## config.mk

```make
export PLATFORM = ihp-sg13g2
export DESIGN_NAME = fifo_stream_packer
export DESIGN_NICKNAME = d
export VERILOG_FILES = /design/src/rtl/fifo_stream_packer.sv
export SDC_FILE = /design/constraint.sdc
export NUM_CORES = 1
export LEC_CHECK = 0
export BUFFER_PORTS_ARGS = -buffer_cell sg13g2_buf_4
export CORE_MARGIN = 25
export CORE_UTILIZATION = 60
export CTS_CLUSTER_DIAMETER = 120
export CTS_CLUSTER_SIZE = 6
export DETAILED_ROUTE_END_ITERATION = 10
export HOLD_SLACK_MARGIN = 0.06
export PLACE_DENSITY = 0.85
export SLEW_MARGIN = 20
export SYNTH_ARGS = -nofsm -noshare
export SYNTH_HDL_FRONTEND = slang
export SYNTH_SLANG_ARGS = --single-unit
```

## constraint.sdc

```tcl
create_clock -name clk -period 2.95 [get_ports clk]
set_clock_uncertainty 0.15 [all_clocks]
set_input_delay 0.59 -clock clk [delete_from_list [all_inputs] [get_ports clk]]
set_output_delay 0.59 -clock clk [all_outputs]
set_load 0.05 [all_outputs]
```

## src/rtl/fifo_stream_packer.sv

```systemverilog
// Packs RATIO consecutive FIFO entries into one wide valid/ready output word.
// Optional partial-word flush with per-lane keep mask: define FIFO_PACKER_FLUSH_EN.
module fifo_stream_packer #(
  parameter int unsigned DATA_WIDTH = 8,
  parameter int unsigned RATIO      = 4
) (
  input  logic                        clk,
  input  logic                        rst,
  input  logic                        fifo_empty,
  output logic                        fifo_rd_en,
  input  logic [DATA_WIDTH-1:0]       fifo_dout,
  output logic                        m_valid,
  input  logic                        m_ready,
  output logic [DATA_WIDTH*RATIO-1:0] m_data,
`ifdef FIFO_PACKER_FLUSH_EN
  input  logic                        flush,
  output logic [RATIO-1:0]            m_keep,
`endif
  output logic                        busy
);

  localparam int unsigned CntW  = $clog2(RATIO + 1);
  localparam int unsigned WordW = DATA_WIDTH * RATIO;
  localparam logic [CntW-1:0] CntFull = CntW'(RATIO);

  logic [CntW-1:0]  lane_cnt_q, lane_cnt_d;
  logic             pending_q;
  logic [WordW-1:0] asm_q, asm_d;
  logic [WordW-1:0] m_data_q, m_data_d;
  logic             m_valid_q, m_valid_d;
  logic [RATIO-1:0] m_keep_q, m_keep_d;

  logic [RATIO-1:0] lane_mask;
  logic [WordW-1:0] asm_masked;
  logic             out_free;
  logic             xfer;
  logic             do_xfer;
  logic             room;
  logic             rd_gate;

  assign out_free = !m_valid_q || m_ready;
  assign xfer     = (lane_cnt_q == CntFull) && out_free;
  // Entries already captured plus the one in flight must leave a free lane.
  assign room     = ({1'b0, lane_cnt_q} + {{CntW{1'b0}}, pending_q}) < {1'b0, CntFull};

`ifdef FIFO_PACKER_FLUSH_EN
  logic flush_req_q, flush_req_d;
  logic flush_xfer;

  assign flush_xfer = flush_req_q && !pending_q && (lane_cnt_q != '0) && out_free;
  assign do_xfer    = xfer || flush_xfer;
  assign rd_gate    = !flush_req_q;

  always_comb begin
    flush_req_d = flush_req_q;
    if (flush_req_q && !pending_q && ((lane_cnt_q == '0) || flush_xfer)) begin
      flush_req_d = 1'b0;
    end
    if (flush) begin
      flush_req_d = 1'b1;
    end
  end

  always_ff @(posedge clk) begin
    if (rst) begin
      flush_req_q <= 1'b0;
    end else begin
      flush_req_q <= flush_req_d;
    end
  end

  assign m_keep = m_keep_q;
`else
  assign do_xfer = xfer;
  assign rd_gate = 1'b1;
`endif

  assign fifo_rd_en = !rst && !fifo_empty && rd_gate && (xfer || room);

  // Lanes at or above lane_cnt are stale and are zeroed on the way out.
  always_comb begin
    lane_mask  = '0;
    asm_masked = '0;
    for (int i = 0; i < RATIO; i++) begin
      lane_mask[i] = CntW'(i) < lane_cnt_q;
      if (lane_mask[i]) begin
        asm_masked[i*DATA_WIDTH +: DATA_WIDTH] = asm_q[i*DATA_WIDTH +: DATA_WIDTH];
      end
    end
  end

  always_comb begin
    asm_d = asm_q;
    for (int i = 0; i < RATIO; i++) begin
      if (pending_q && (lane_cnt_q == CntW'(i))) begin
        asm_d[i*DATA_WIDTH +: DATA_WIDTH] = fifo_dout;
      end
    end
  end

  always_comb begin
    lane_cnt_d = lane_cnt_q;
    m_valid_d  = m_valid_q;
    m_data_d   = m_data_q;
    m_keep_d   = m_keep_q;
    if (do_xfer) begin
      lane_cnt_d = '0;
      m_valid_d  = 1'b1;
      m_data_d   = asm_masked;
      m_keep_d   = lane_mask;
    end else begin
      if (pending_q) begin
        lane_cnt_d = lane_cnt_q + 1'b1;
      end
      if (m_valid_q && m_ready) begin
        m_valid_d = 1'b0;
      end
    end
  end

  always_ff @(posedge clk) begin
    if (rst) begin
      lane_cnt_q <= '0;
      pending_q  <= 1'b0;
      asm_q      <= '0;
      m_data_q   <= '0;
      m_valid_q  <= 1'b0;
      m_keep_q   <= '0;
    end else begin
      lane_cnt_q <= lane_cnt_d;
      pending_q  <= fifo_rd_en;
      asm_q      <= asm_d;
      m_data_q   <= m_data_d;
      m_valid_q  <= m_valid_d;
      m_keep_q   <= m_keep_d;
    end
  end

  assign m_valid = m_valid_q;
  assign m_data  = m_data_q;
  assign busy    = (lane_cnt_q != '0) || pending_q || m_valid_q;

endmodule

```

==> impl_metrics.csv, run 1 <==
group,metric,value,unit
status,status,"finished with violations",
status,violations,"max-fanout violations",
yosys,yosysUniqueCellTypes,23,
cts,root_buffer,"buf_4",
floorplan,dieArea,22620,um^2
cells_and_area,fill_cells,427,
drt,wl_per_cell,21.91,um
setup_path,arrival,1.41,ns
drt,ant_nets,0,
floorplan,taps,0,
pwr,leakagePower,179.3,nW
cts,insertion_delay,0.33,ns
setup_path,worst-setup-path-type,"reg -> out",
sta,tns,0,ns
drt,dr.pass1.iters,4,
drt,vias,2660,
setup_path,max_stage_delay,0.21,ns
worst_hold_path,worstHoldPathType,"reg -> reg",
cts,cts_buffers,17,
floorplan,die_h,150.4,um
global_route,antenna_found_initial,0,
setup_path,cp-end-kind,"primary output",
worst_hold_path,whs_endpoint,"asm_q[29]",
worst_hold_path,min_from,"asm_q[29]",
cells_and_area,area_delta_synth_final,26.51,%
pwr,power,0.002053,W
drt,initialDrtViolationCount,126,
sta,finalHoldViolations,0,
yosys,synth_area_leaders,"dfrbpq_1, nor2b_1, mux2_1, o21ai_1, a21oi_1",
floorplan,fp.dieW,150.4,um
yosys,synthCells,337,
drt,drt_wl_total,10650,um
placement,post-place-ws,1.013,ns
sta,fmax,464.6,MHz
floorplan,start_util,61.65,%
drt,wl_metal4,409,um
setup_path,crit_family,"buffers and inverters",
sta,rsz0062_at_grt,"no",
drt,drc_errors,0,
setup_path,cp_max_fo,7,
yosys,synth_warnings,1,
cts,cts.hold.buffers_added,0,
sta,tightest_slew,0.3511,ns
setup_path,start_kind,"flop",
global_route,grt_pass1_vias,2718,
sta,drv_fanout,1,
yosys,yosys.area.top_type_share,55.88,%
sta,final.min_clock_period,2.152,ns
setup_path,cp_num_cells,6,
sta,slew_headroom,86.00,%
yosys,yosysTopAreaCell,"dfrbpq_1",
placement,hpwl,8283,um
sta,finalSetupViolCount,0,
pwr,powerDensity,268.3,nW/um^2
cts,clock-sinks,69,
yosys,yosysSeqAreaShare,55.88,%
cts,cts_setup_buffers,0,
cts,cts_htree_levels,4,
cells_and_area,diodes,0,
cells_and_area,final_layout_size_suffix_gt1_share,13.17,%
pwr,vdd_drop_max,0.002160,V
setup_path,cp_num_buf_inv,3,
cells_and_area,nNetsFinal,489,
cts,clockBufferDepth,2,
sta,fin_ws,0.7975,ns
sta,drv_slew,0,
setup_path,r2r_cells,6,
global_route,grt_max_degree,17,
drt,routed_via_density,5.473,
yosys,ys_seq_elements,69,
drt,wl_metal3,4524,um
placement,numPortBuffers,46,
drt,metal2_length,5716,um
setup_path,rrSetupSlack,1.32,ns
setup_path,crit_top_cell,"buf_1",
sta,period_share,72.96,%
floorplan,row_count,26,
setup_path,crit_slowest_cell,"dfrbpq_1",
setup_path,reg2reg_from,"lane_cnt_q[0]",
worst_hold_path,holdPathStages,2,
placement,place_congestion,0.5049,
cts,cts_tree,"built",
setup_path,worstPathCellList,"buf_1 > buf_1 > nor2_2 > nand3_1 > a21oi_1 > buf_4",
yosys,avgSynthCellArea,17.95,um^2
flow_run,maxCapViolCount,0,
floorplan,core,9812,um^2
sta,holdWs,0.1543,ns
setup_path,critPathRequiredTime,2.21,ns
global_route,grt_pass1_wl,17360,um
cts,cts_resized,0,
global_route,grt_overflow,0,
setup_path,r2r_end,"m_data[7]",
floorplan,io_pins,47,
yosys,syn-cell-area,6049,um^2
global_route,grt_usage,7.008,%
cts,clk_pin_slew_worst_paths,0.03,ns
power by group:
part | switching, W | internal, W
logic | 0.0000648 | 0.0000302
registers | 0.00000488 | 0.00128
clock network | 0.000254 | 0.000419
layout by cell type (no fill, tap or decap), drive strengths merged, types with 3 or more instances in the layout:
master,synthesis,routed
tiehi,1,69
a21oi,35,35
dfrbpq,69,69
nand2b,13,13
inv,8,19
nor2,3,3
nor3,10,10
nand3,26,26
buf,32,102
mux2,24,24
nor2b,51,51
nand4,16,16
o21ai,40,40
registers in the layout (all words and copies together), names as in the netlist:
register    flops
m_data         32
lane_cnt_q      3
m_valid         1
pending_q       1
asm_q          32
cell type report:
| type | count | area, um^2 | share of cell area (%) |
|---|---|---|---|
| Clock buffer | 17 | 391.9 | 5.121 |
| Multi-Input combinational cell | 227 | 2326 | 30.39 |
| Timing Repair Buffer | 85 | 950.7 | 12.42 |
| Clock inverter | 11 | 59.88 | 0.7824 |
| Tie cell | 69 | 500.8 | 6.543 |
| Sequential cell | 69 | 3380 | 44.17 |
| Inverter | 8 | 43.55 | 0.5690 |
how the worst max path moves through the flow:
stage,start,end,slack [ns]
finish,lane_cnt_q[0],fifo_rd_en,0.80
global route,lane_cnt_q[0],fifo_rd_en,0.69
floorplan,m_ready,fifo_rd_en,0.81
CTS,lane_cnt_q[0],fifo_rd_en,0.80
global placement,m_ready,fifo_rd_en,1.07
detailed placement,rst,m_data[13],1.01
cell families after synthesis:
logic type             Yosys count  share of synthesized area [%]
AND/OR/NAND/NOR                125                          19.29
flip-flops                      69                          55.88
other                            1                         0.1200
XOR/XNOR                         3                         0.7199
AO/OA/AOI/OAI                   75                          11.25
buffers and inverters           40                          5.549
multiplexers                    24                          7.199
worst register-to-register path, stage delays in order (launching register included):
cell and delay [ns]:
dfrbpq_1 0.21, buf_1 0.14, buf_1 0.15, nor2_2 0.14, and3_1 0.24, buf_1 0.25
mux2_1 0.21
synth_stat cells:
master	instances
buf_1	24
tiehi	1
nand4_1	16
dfrbpq_1	69
o21ai_1	40
and3_1	1
nand2b_1	13
nor2b_1	51
buf_2	3
or2_1	2
xor2_1	2
mux2_1	24
inv_1	8
nand3_1	26
buf_8	2
nor3_1	10
buf_4	3
a21oi_1	35
or4_1	1
nor2_2	1
xnor2_1	1
nand2_1	2
nor2_1	2
routing by layer:
| metal | vias up | GRT usage (%) | share of wire, % |
|---|---|---|---|
| Metal4 | 0 | 0.2065 | 3.8 |
| Metal2 | 1150 | 18.09 | 54 |
| Metal1 | 1441 | - | - |
| Metal3 | 69 | 10.63 | 42 |
| Metal5 | - | 0 | 0 |
stage by stage:
| step | utilization, % | area (um^2) | std cells |
|---|---|---|---|
| after floorplan | - | 6543 | 405 |
| after global placement | 73.39 | 7201 | 458 |
| after detailed placement | 73.39 | 7201 | 458 |
| after CTS | 78.00 | 7653 | 486 |
| after global routing | 78.00 | 7653 | 486 |
| final | 78.00 | 7653 | 486 |
Power figures use the tool's default switching activity.
==> inputs of run 2 (changes only) <==
CORE_UTILIZATION = 52   (was 60)
PLACE_DENSITY = 0.78   (was 0.85)
clock period = 1.94 ns   (was 2.95 ns; I/O delays follow)
==> run 2 against run 1 <==
The flow still finishes with violations (max-fanout violations); global-route usage shrank 0.55 points; die area increased by 10%; via count rose by 1.8%; highest routed layer is now Metal5.
==> impl_metrics.csv, run 2 (synthesis results as in run 1) <==
group,metric,value,unit
cts,cts_tree,"built",
cts,cts_htree_levels,4,
floorplan,taps,0,
setup_path,max_stage_delay,0.36,ns
floorplan,row_count,28,
worst_hold_path,worstHoldPathType,"in -> reg",
status,status,"finished with violations",
sta,finalHoldViolations,0,
flow_run,maxCapViolCount,0,
sta,fin_ws,0.2118,ns
cts,root_buffer,"buf_4",
sta,tightest_slew,0.3297,ns
drt,drc_errors,0,
cts,clock-sinks,69,
setup_path,crit_slowest_cell,"dlygate4sd3_1",
sta,drv_slew,0,
global_route,use_metal3,10.23,%
setup_path,worst-setup-path-type,"in -> out",
drt,wl_per_cell,22.56,um
floorplan,dieArea,24920,um^2
pwr,powerDensity,407.1,nW/um^2
global_route,grt_pass1_wl,17710,um
global_route,top_usage_layer,"Metal2",
sta,finalSetupViolCount,0,
setup_path,cp_max_fo,6,
drt,vias,2709,
drt,routed_via_density,5.529,
worst_hold_path,holdPathStages,3,
cells_and_area,final_layout_size_suffix_gt1_share,13.06,%
sta,fmax,578.6,MHz
worst_hold_path,min_from,"fifo_dout[7]",
setup_path,r2r_cells,6,
cts,insertion_delay,0.33,ns
drt,ant_nets,0,
pwr,vdd_drop_max,0.006947,V
global_route,metal4_usage,0,%
cells_and_area,final_cell_mix,"dfrbpq_1, tiehi, nor2b_1",
drt,initialDrtViolationCount,175,
setup_path,rrSetupSlack,0.52,ns
global_route,grt_pass1_vias,2793,
setup_path,arrival,1.19,ns
cells_and_area,area_delta_synth_final,27.14,%
floorplan,start_util,53.40,%
cts,clockBufferDepth,2,
placement,post-place-ws,0.4161,ns
cts,clk_pin_slew_worst_paths,0.03,ns
floorplan,die_h,157.9,um
cells_and_area,nNetsFinal,493,
cts,cts_resized,0,
floorplan,io_pins,47,
sta,tns,0,ns
sta,holdWs,0.1034,ns
floorplan,core,11330,um^2
placement,hpwl,8472,um
global_route,grt_usage,6.457,%
drt,drt_wl_total,11050,um
cts,cts_setup_buffers,0,
sta,slew_headroom,86.85,%
global_route,grt_max_degree,17,
setup_path,start_kind,"primary input",
cts,cts_buffers,17,
sta,rsz0062_at_grt,"no",
placement,numPortBuffers,46,
placement,place_congestion,0.4979,
sta,final.min_clock_period,1.728,ns
floorplan,fp.dieW,157.9,um
cells_and_area,diodes,0,
drt,dr.pass1.iters,4,
sta,drv_fanout,1,
setup_path,reg2reg_from,"lane_cnt_q[2]",
sta,period_share,89.08,%
setup_path,crit_top_cell,"buf_4",
global_route,grt_util_metal2,16.30,%
global_route,antenna_found_initial,0,
setup_path,critPathRequiredTime,1.40,ns
setup_path,crit_start,"rst",
setup_path,worstPathCellList,"dlygate4sd3_1 > buf_4 > or2_1 > a21oi_1 > buf_4",
setup_path,cp-end-kind,"primary output",
status,violations,"max-fanout violations",
global_route,grt_overflow,0,
pwr,leakagePower,271.4,nW
cells_and_area,final_core_util,67.89,%
[run 2: cell types whose count changed in the layout (fill, tap and decap cells not counted)]
| cell | previous run | this run |
|---|---|---|
| buf_1 | 39 | 42 |
| dlygate4sd3_1 | 0 | 1 |
[run 2: per-stage QoR]
step                      instance area (um^2)  cells  total power, W
after floorplan                           6543    405        0.002066
after global placement                    7223    461        0.002111
after detailed placement                  7223    461        0.002113
after CTS                                 7691    490        0.003151
after global routing                      7691    490        0.003232
final                                     7691    490        0.003131
[run 2: routing by layer]
| layer | routed length, um | up-vias | share of wire, % |
|---|---|---|---|
| Metal5 | 16 | - | 0.14 |
| Metal4 | 397 | 3 | 3.6 |
| Metal3 | 5119 | 70 | 46 |
| Metal2 | 5519 | 1184 | 50 |
| Metal1 | - | 1452 | - |
[run 2: repair_timing]
action | CTS | global route
hold buffers | 1 | 0
endpoints found under the hold margin | 1 | 0
endpoints found under the setup margin | 0 | 0
[run 2: cell type report]
cell class | instances | area [um^2]
inverters | 8 | 43.55
repair buffers | 89 | 988.8
tie cells | 69 | 500.8
clock inverters | 11 | 59.88
multi-input cells | 227 | 2326
flip-flops and latches | 69 | 3380
fillers | 550 | 3638
clock buffers | 17 | 391.9
[run 2: critical path, delay by kind of cell]
family / cells / cell delay, ns
AND/OR/NAND/NOR: 1 / 0.12
buffers and inverters: 3 / 0.60
AO/OA/AOI/OAI: 1 / 0.09
[run 2: final timing paths]
kind,end
setup / recovery,fifo_rd_en
hold reg to reg,m_data[16]
hold / removal,asm_q[7]
setup reg to reg,asm_q[11]
[run 2: where the power goes]
group          total [W]  switching, W  internal, W
clock            0.00103      0.000395     0.000637
sequential       0.00195    0.00000754      0.00195
combinational   0.000146     0.0000984    0.0000471
total            0.00313      0.000501      0.00263
==> inputs of run 3 (changes only) <==
BUFFER_PORTS_ARGS = not set   (was -buffer_cell sg13g2_buf_4)
CORE_UTILIZATION = 45   (was 52)
DONT_BUFFER_PORTS = 1   (was not set)
PLACE_DENSITY = not set   (was 0.78)
==> run 3 against run 2 <==
The run still ends with max-fanout violations unresolved; worst hold slack lost 0.044 ns; count of clock-buffer cells in the layout is the same; combinational power shrank 9%; register-to-register slack lost 0.29 ns; total power shrank 0.20%; via count shrank 7.6%; non-clock buffer count shrank 45; die area grew 11%; global-route usage shrank 0.88 points; first-iteration DRC count shrank 28%; largest cell class unchanged.
==> impl_metrics.csv, run 3 (synthesis results as in run 1) <==
group,metric,value,unit
drt,ant_nets,0,
status,violations,"max-fanout violations",
drt,vias,2502,
setup_path,cp_num_buf_inv,1,
global_route,grt_overflow,0,
cells_and_area,nNetsFinal,448,
drt,drt_wl_total,11370,um
drt,dr.pass1.iters,4,
setup_path,r2r_end,"asm_q[11]",
sta,final.min_clock_period,1.799,ns
floorplan,core,13060,um^2
setup_path,rrSetupSlack,0.23,ns
floorplan,start_util,46.31,%
status,status,"finished with violations",
cts,clock-sinks,69,
sta,finalHoldViolations,0,
cts,clk_pin_slew_worst_paths,0.03,ns
pwr,powerDensity,437.2,nW/um^2
sta,fin_ws,0.1414,ns
setup_path,cp_max_fo,5,
sta,rsz0062_at_grt,"no",
global_route,antenna_found_initial,0,
cells_and_area,final_cell_mix,"dfrbpq_1, tiehi, nor2b_1",
global_route,grt_pass1_vias,2593,
setup_path,reg2reg_from,"pending_q",
global_route,metal4_usage,0.1118,%
setup_path,crit_start,"m_valid",
cells_and_area,seqCellArea,3380,um^2
floorplan,row_count,30,
setup_path,crit_family,"simple AND/OR/NAND/NOR gates",
global_route,grt_util_metal2,13.88,%
placement,hpwl,7642,um
placement,post-place-ws,0.4195,ns
cells_and_area,multi_input_area,2326,um^2
setup_path,max_stage_delay,0.30,ns
drt,initialDrtViolationCount,126,
cts,cts_htree_levels,4,
setup_path,cp-endpoint,"fifo_rd_en",
sta,drv_slew,0,
placement,place_congestion,0.4938,
drt,wl_per_cell,25.55,um
setup_path,worst-setup-path-type,"reg -> out",
floorplan,taps,0,
cts,insertion_delay,0.33,ns
sta,slew_headroom,85.90,%
worst_hold_path,worstHoldPathType,"in -> reg",
cells_and_area,area_delta_synth_final,18.15,%
setup_path,arrival,1.26,ns
setup_path,worstPathCellList,"nand2b_1 > nand3_1 > a21oi_1 > buf_4",
drt,routed_via_density,5.622,
cts,cts_tree,"built",
cells_and_area,final_layout_size_suffix_gt1_share,4.270,%
global_route,grt_max_degree,67,
pwr,vdd_drop_max,0.007425,V
cts,cts_setup_buffers,0,
setup_path,start_kind,"flop",
cts,clockBufferDepth,2,
pwr,leakagePower,397.4,nW
setup_path,crit_slowest_cell,"dfrbpq_1",
setup_path,cp_num_cells,4,
drt,drc_errors,0,
sta,fmax,556.0,MHz
sta,finalSetupViolCount,0,
floorplan,dieArea,27540,um^2
setup_path,r2r_cells,6,
sta,tightest_slew,0.3535,ns
cells_and_area,fill_cells,740,
sta,holdWs,0.05936,ns
global_route,use_metal3,8.854,%
global_route,top_usage_layer,"Metal2",
cts,root_buffer,"buf_4",
setup_path,critPathRequiredTime,1.40,ns
sta,drv_fanout,1,
cells_and_area,layout.cells.non_filler,445,
placement,dp_cells,399,
global_route,grt_usage,5.573,%
global_route,grt_pass1_wl,17420,um
flow_run,maxCapViolCount,0,
sta,period_share,92.71,%
setup_path,cp-end-kind,"primary output",
floorplan,io_pins,47,
floorplan,fp.dieW,165.9,um
cts,cts_buffers,17,
floorplan,die_h,165.9,um
placement,numPortBuffers,0,
cells_and_area,diodes,0,
sta,tns,0,ns
[run 3: cell count changes in the layout (fill, tap and decap cells not counted)]
| cell | delta |
|---|---|
| dlygate4sd3_1 | +12 |
| buf_4 | -45 |
| buf_1 | -12 |
[run 3: worst min path at each step]
stage	from	endpoint	slack, ns	cells after the start
2_1_floorplan	asm_q[0]	asm_q[0]	0.13	2
3_3_place_gp	asm_q[5]	asm_q[5]	0.14	2
3_5_place_dp	asm_q[16]	asm_q[16]	0.14	2
4_1_cts	rst	m_data[22]	0.07	2
5_1_grt	rst	m_data[9]	0.06	2
6_report	rst	m_data[23]	0.06	3
[run 3: metal layers]
metal	wire (um)	vias to the layer above	part of all wire, %
Metal2	6122	1109	54
Metal1	-	1356	-
Metal4	200	0	1.8
Metal3	5044	37	44
Metal5	0	-	0
[run 3: cell type report]
class | count | share of cell area [%]
sequential | 69 | 47.30
clock buffer | 17 | 5.484
multi-input combinational | 227 | 32.55
timing repair buffer | 44 | 6.220
tie | 69 | 7.007
clock inverter | 11 | 0.8378
inverter | 8 | 0.6093
[run 3: power breakdown]
group / switching [W] / total [W] / internal, W
Sequential: 0.00000756 / 0.00195 / 0.00195
Clock: 0.000400 / 0.00104 / 0.000638
Combinational: 0.0000902 / 0.000133 / 0.0000431
Total: 0.000498 / 0.00312 / 0.00263
[run 3: worst min-delay path, stage by stage]
cell,delay (ns)
nor2b_1,0.02
nand4_1,0.04
o21ai_1,0.05
[run 3: per-stage QoR]
| stage | instance area, um^2 | util [%] | power, W |
|---|---|---|---|
| 2_1_floorplan | 6543 | - | 0.002066 |
| 3_3_place_gp | 6447 | 49.35 | 0.002069 |
| 3_5_place_dp | 6447 | 49.35 | 0.002070 |
| 4_1_cts | 7094 | 54.31 | 0.003138 |
| 5_1_grt | 7147 | 54.71 | 0.003217 |
| 6_report | 7147 | 54.71 | 0.003125 |
[run 3: repair_timing]
action	in CTS	in global routing
hold buffers	12	1
resized for setup	0	0
hold endpoints to repair	37	2
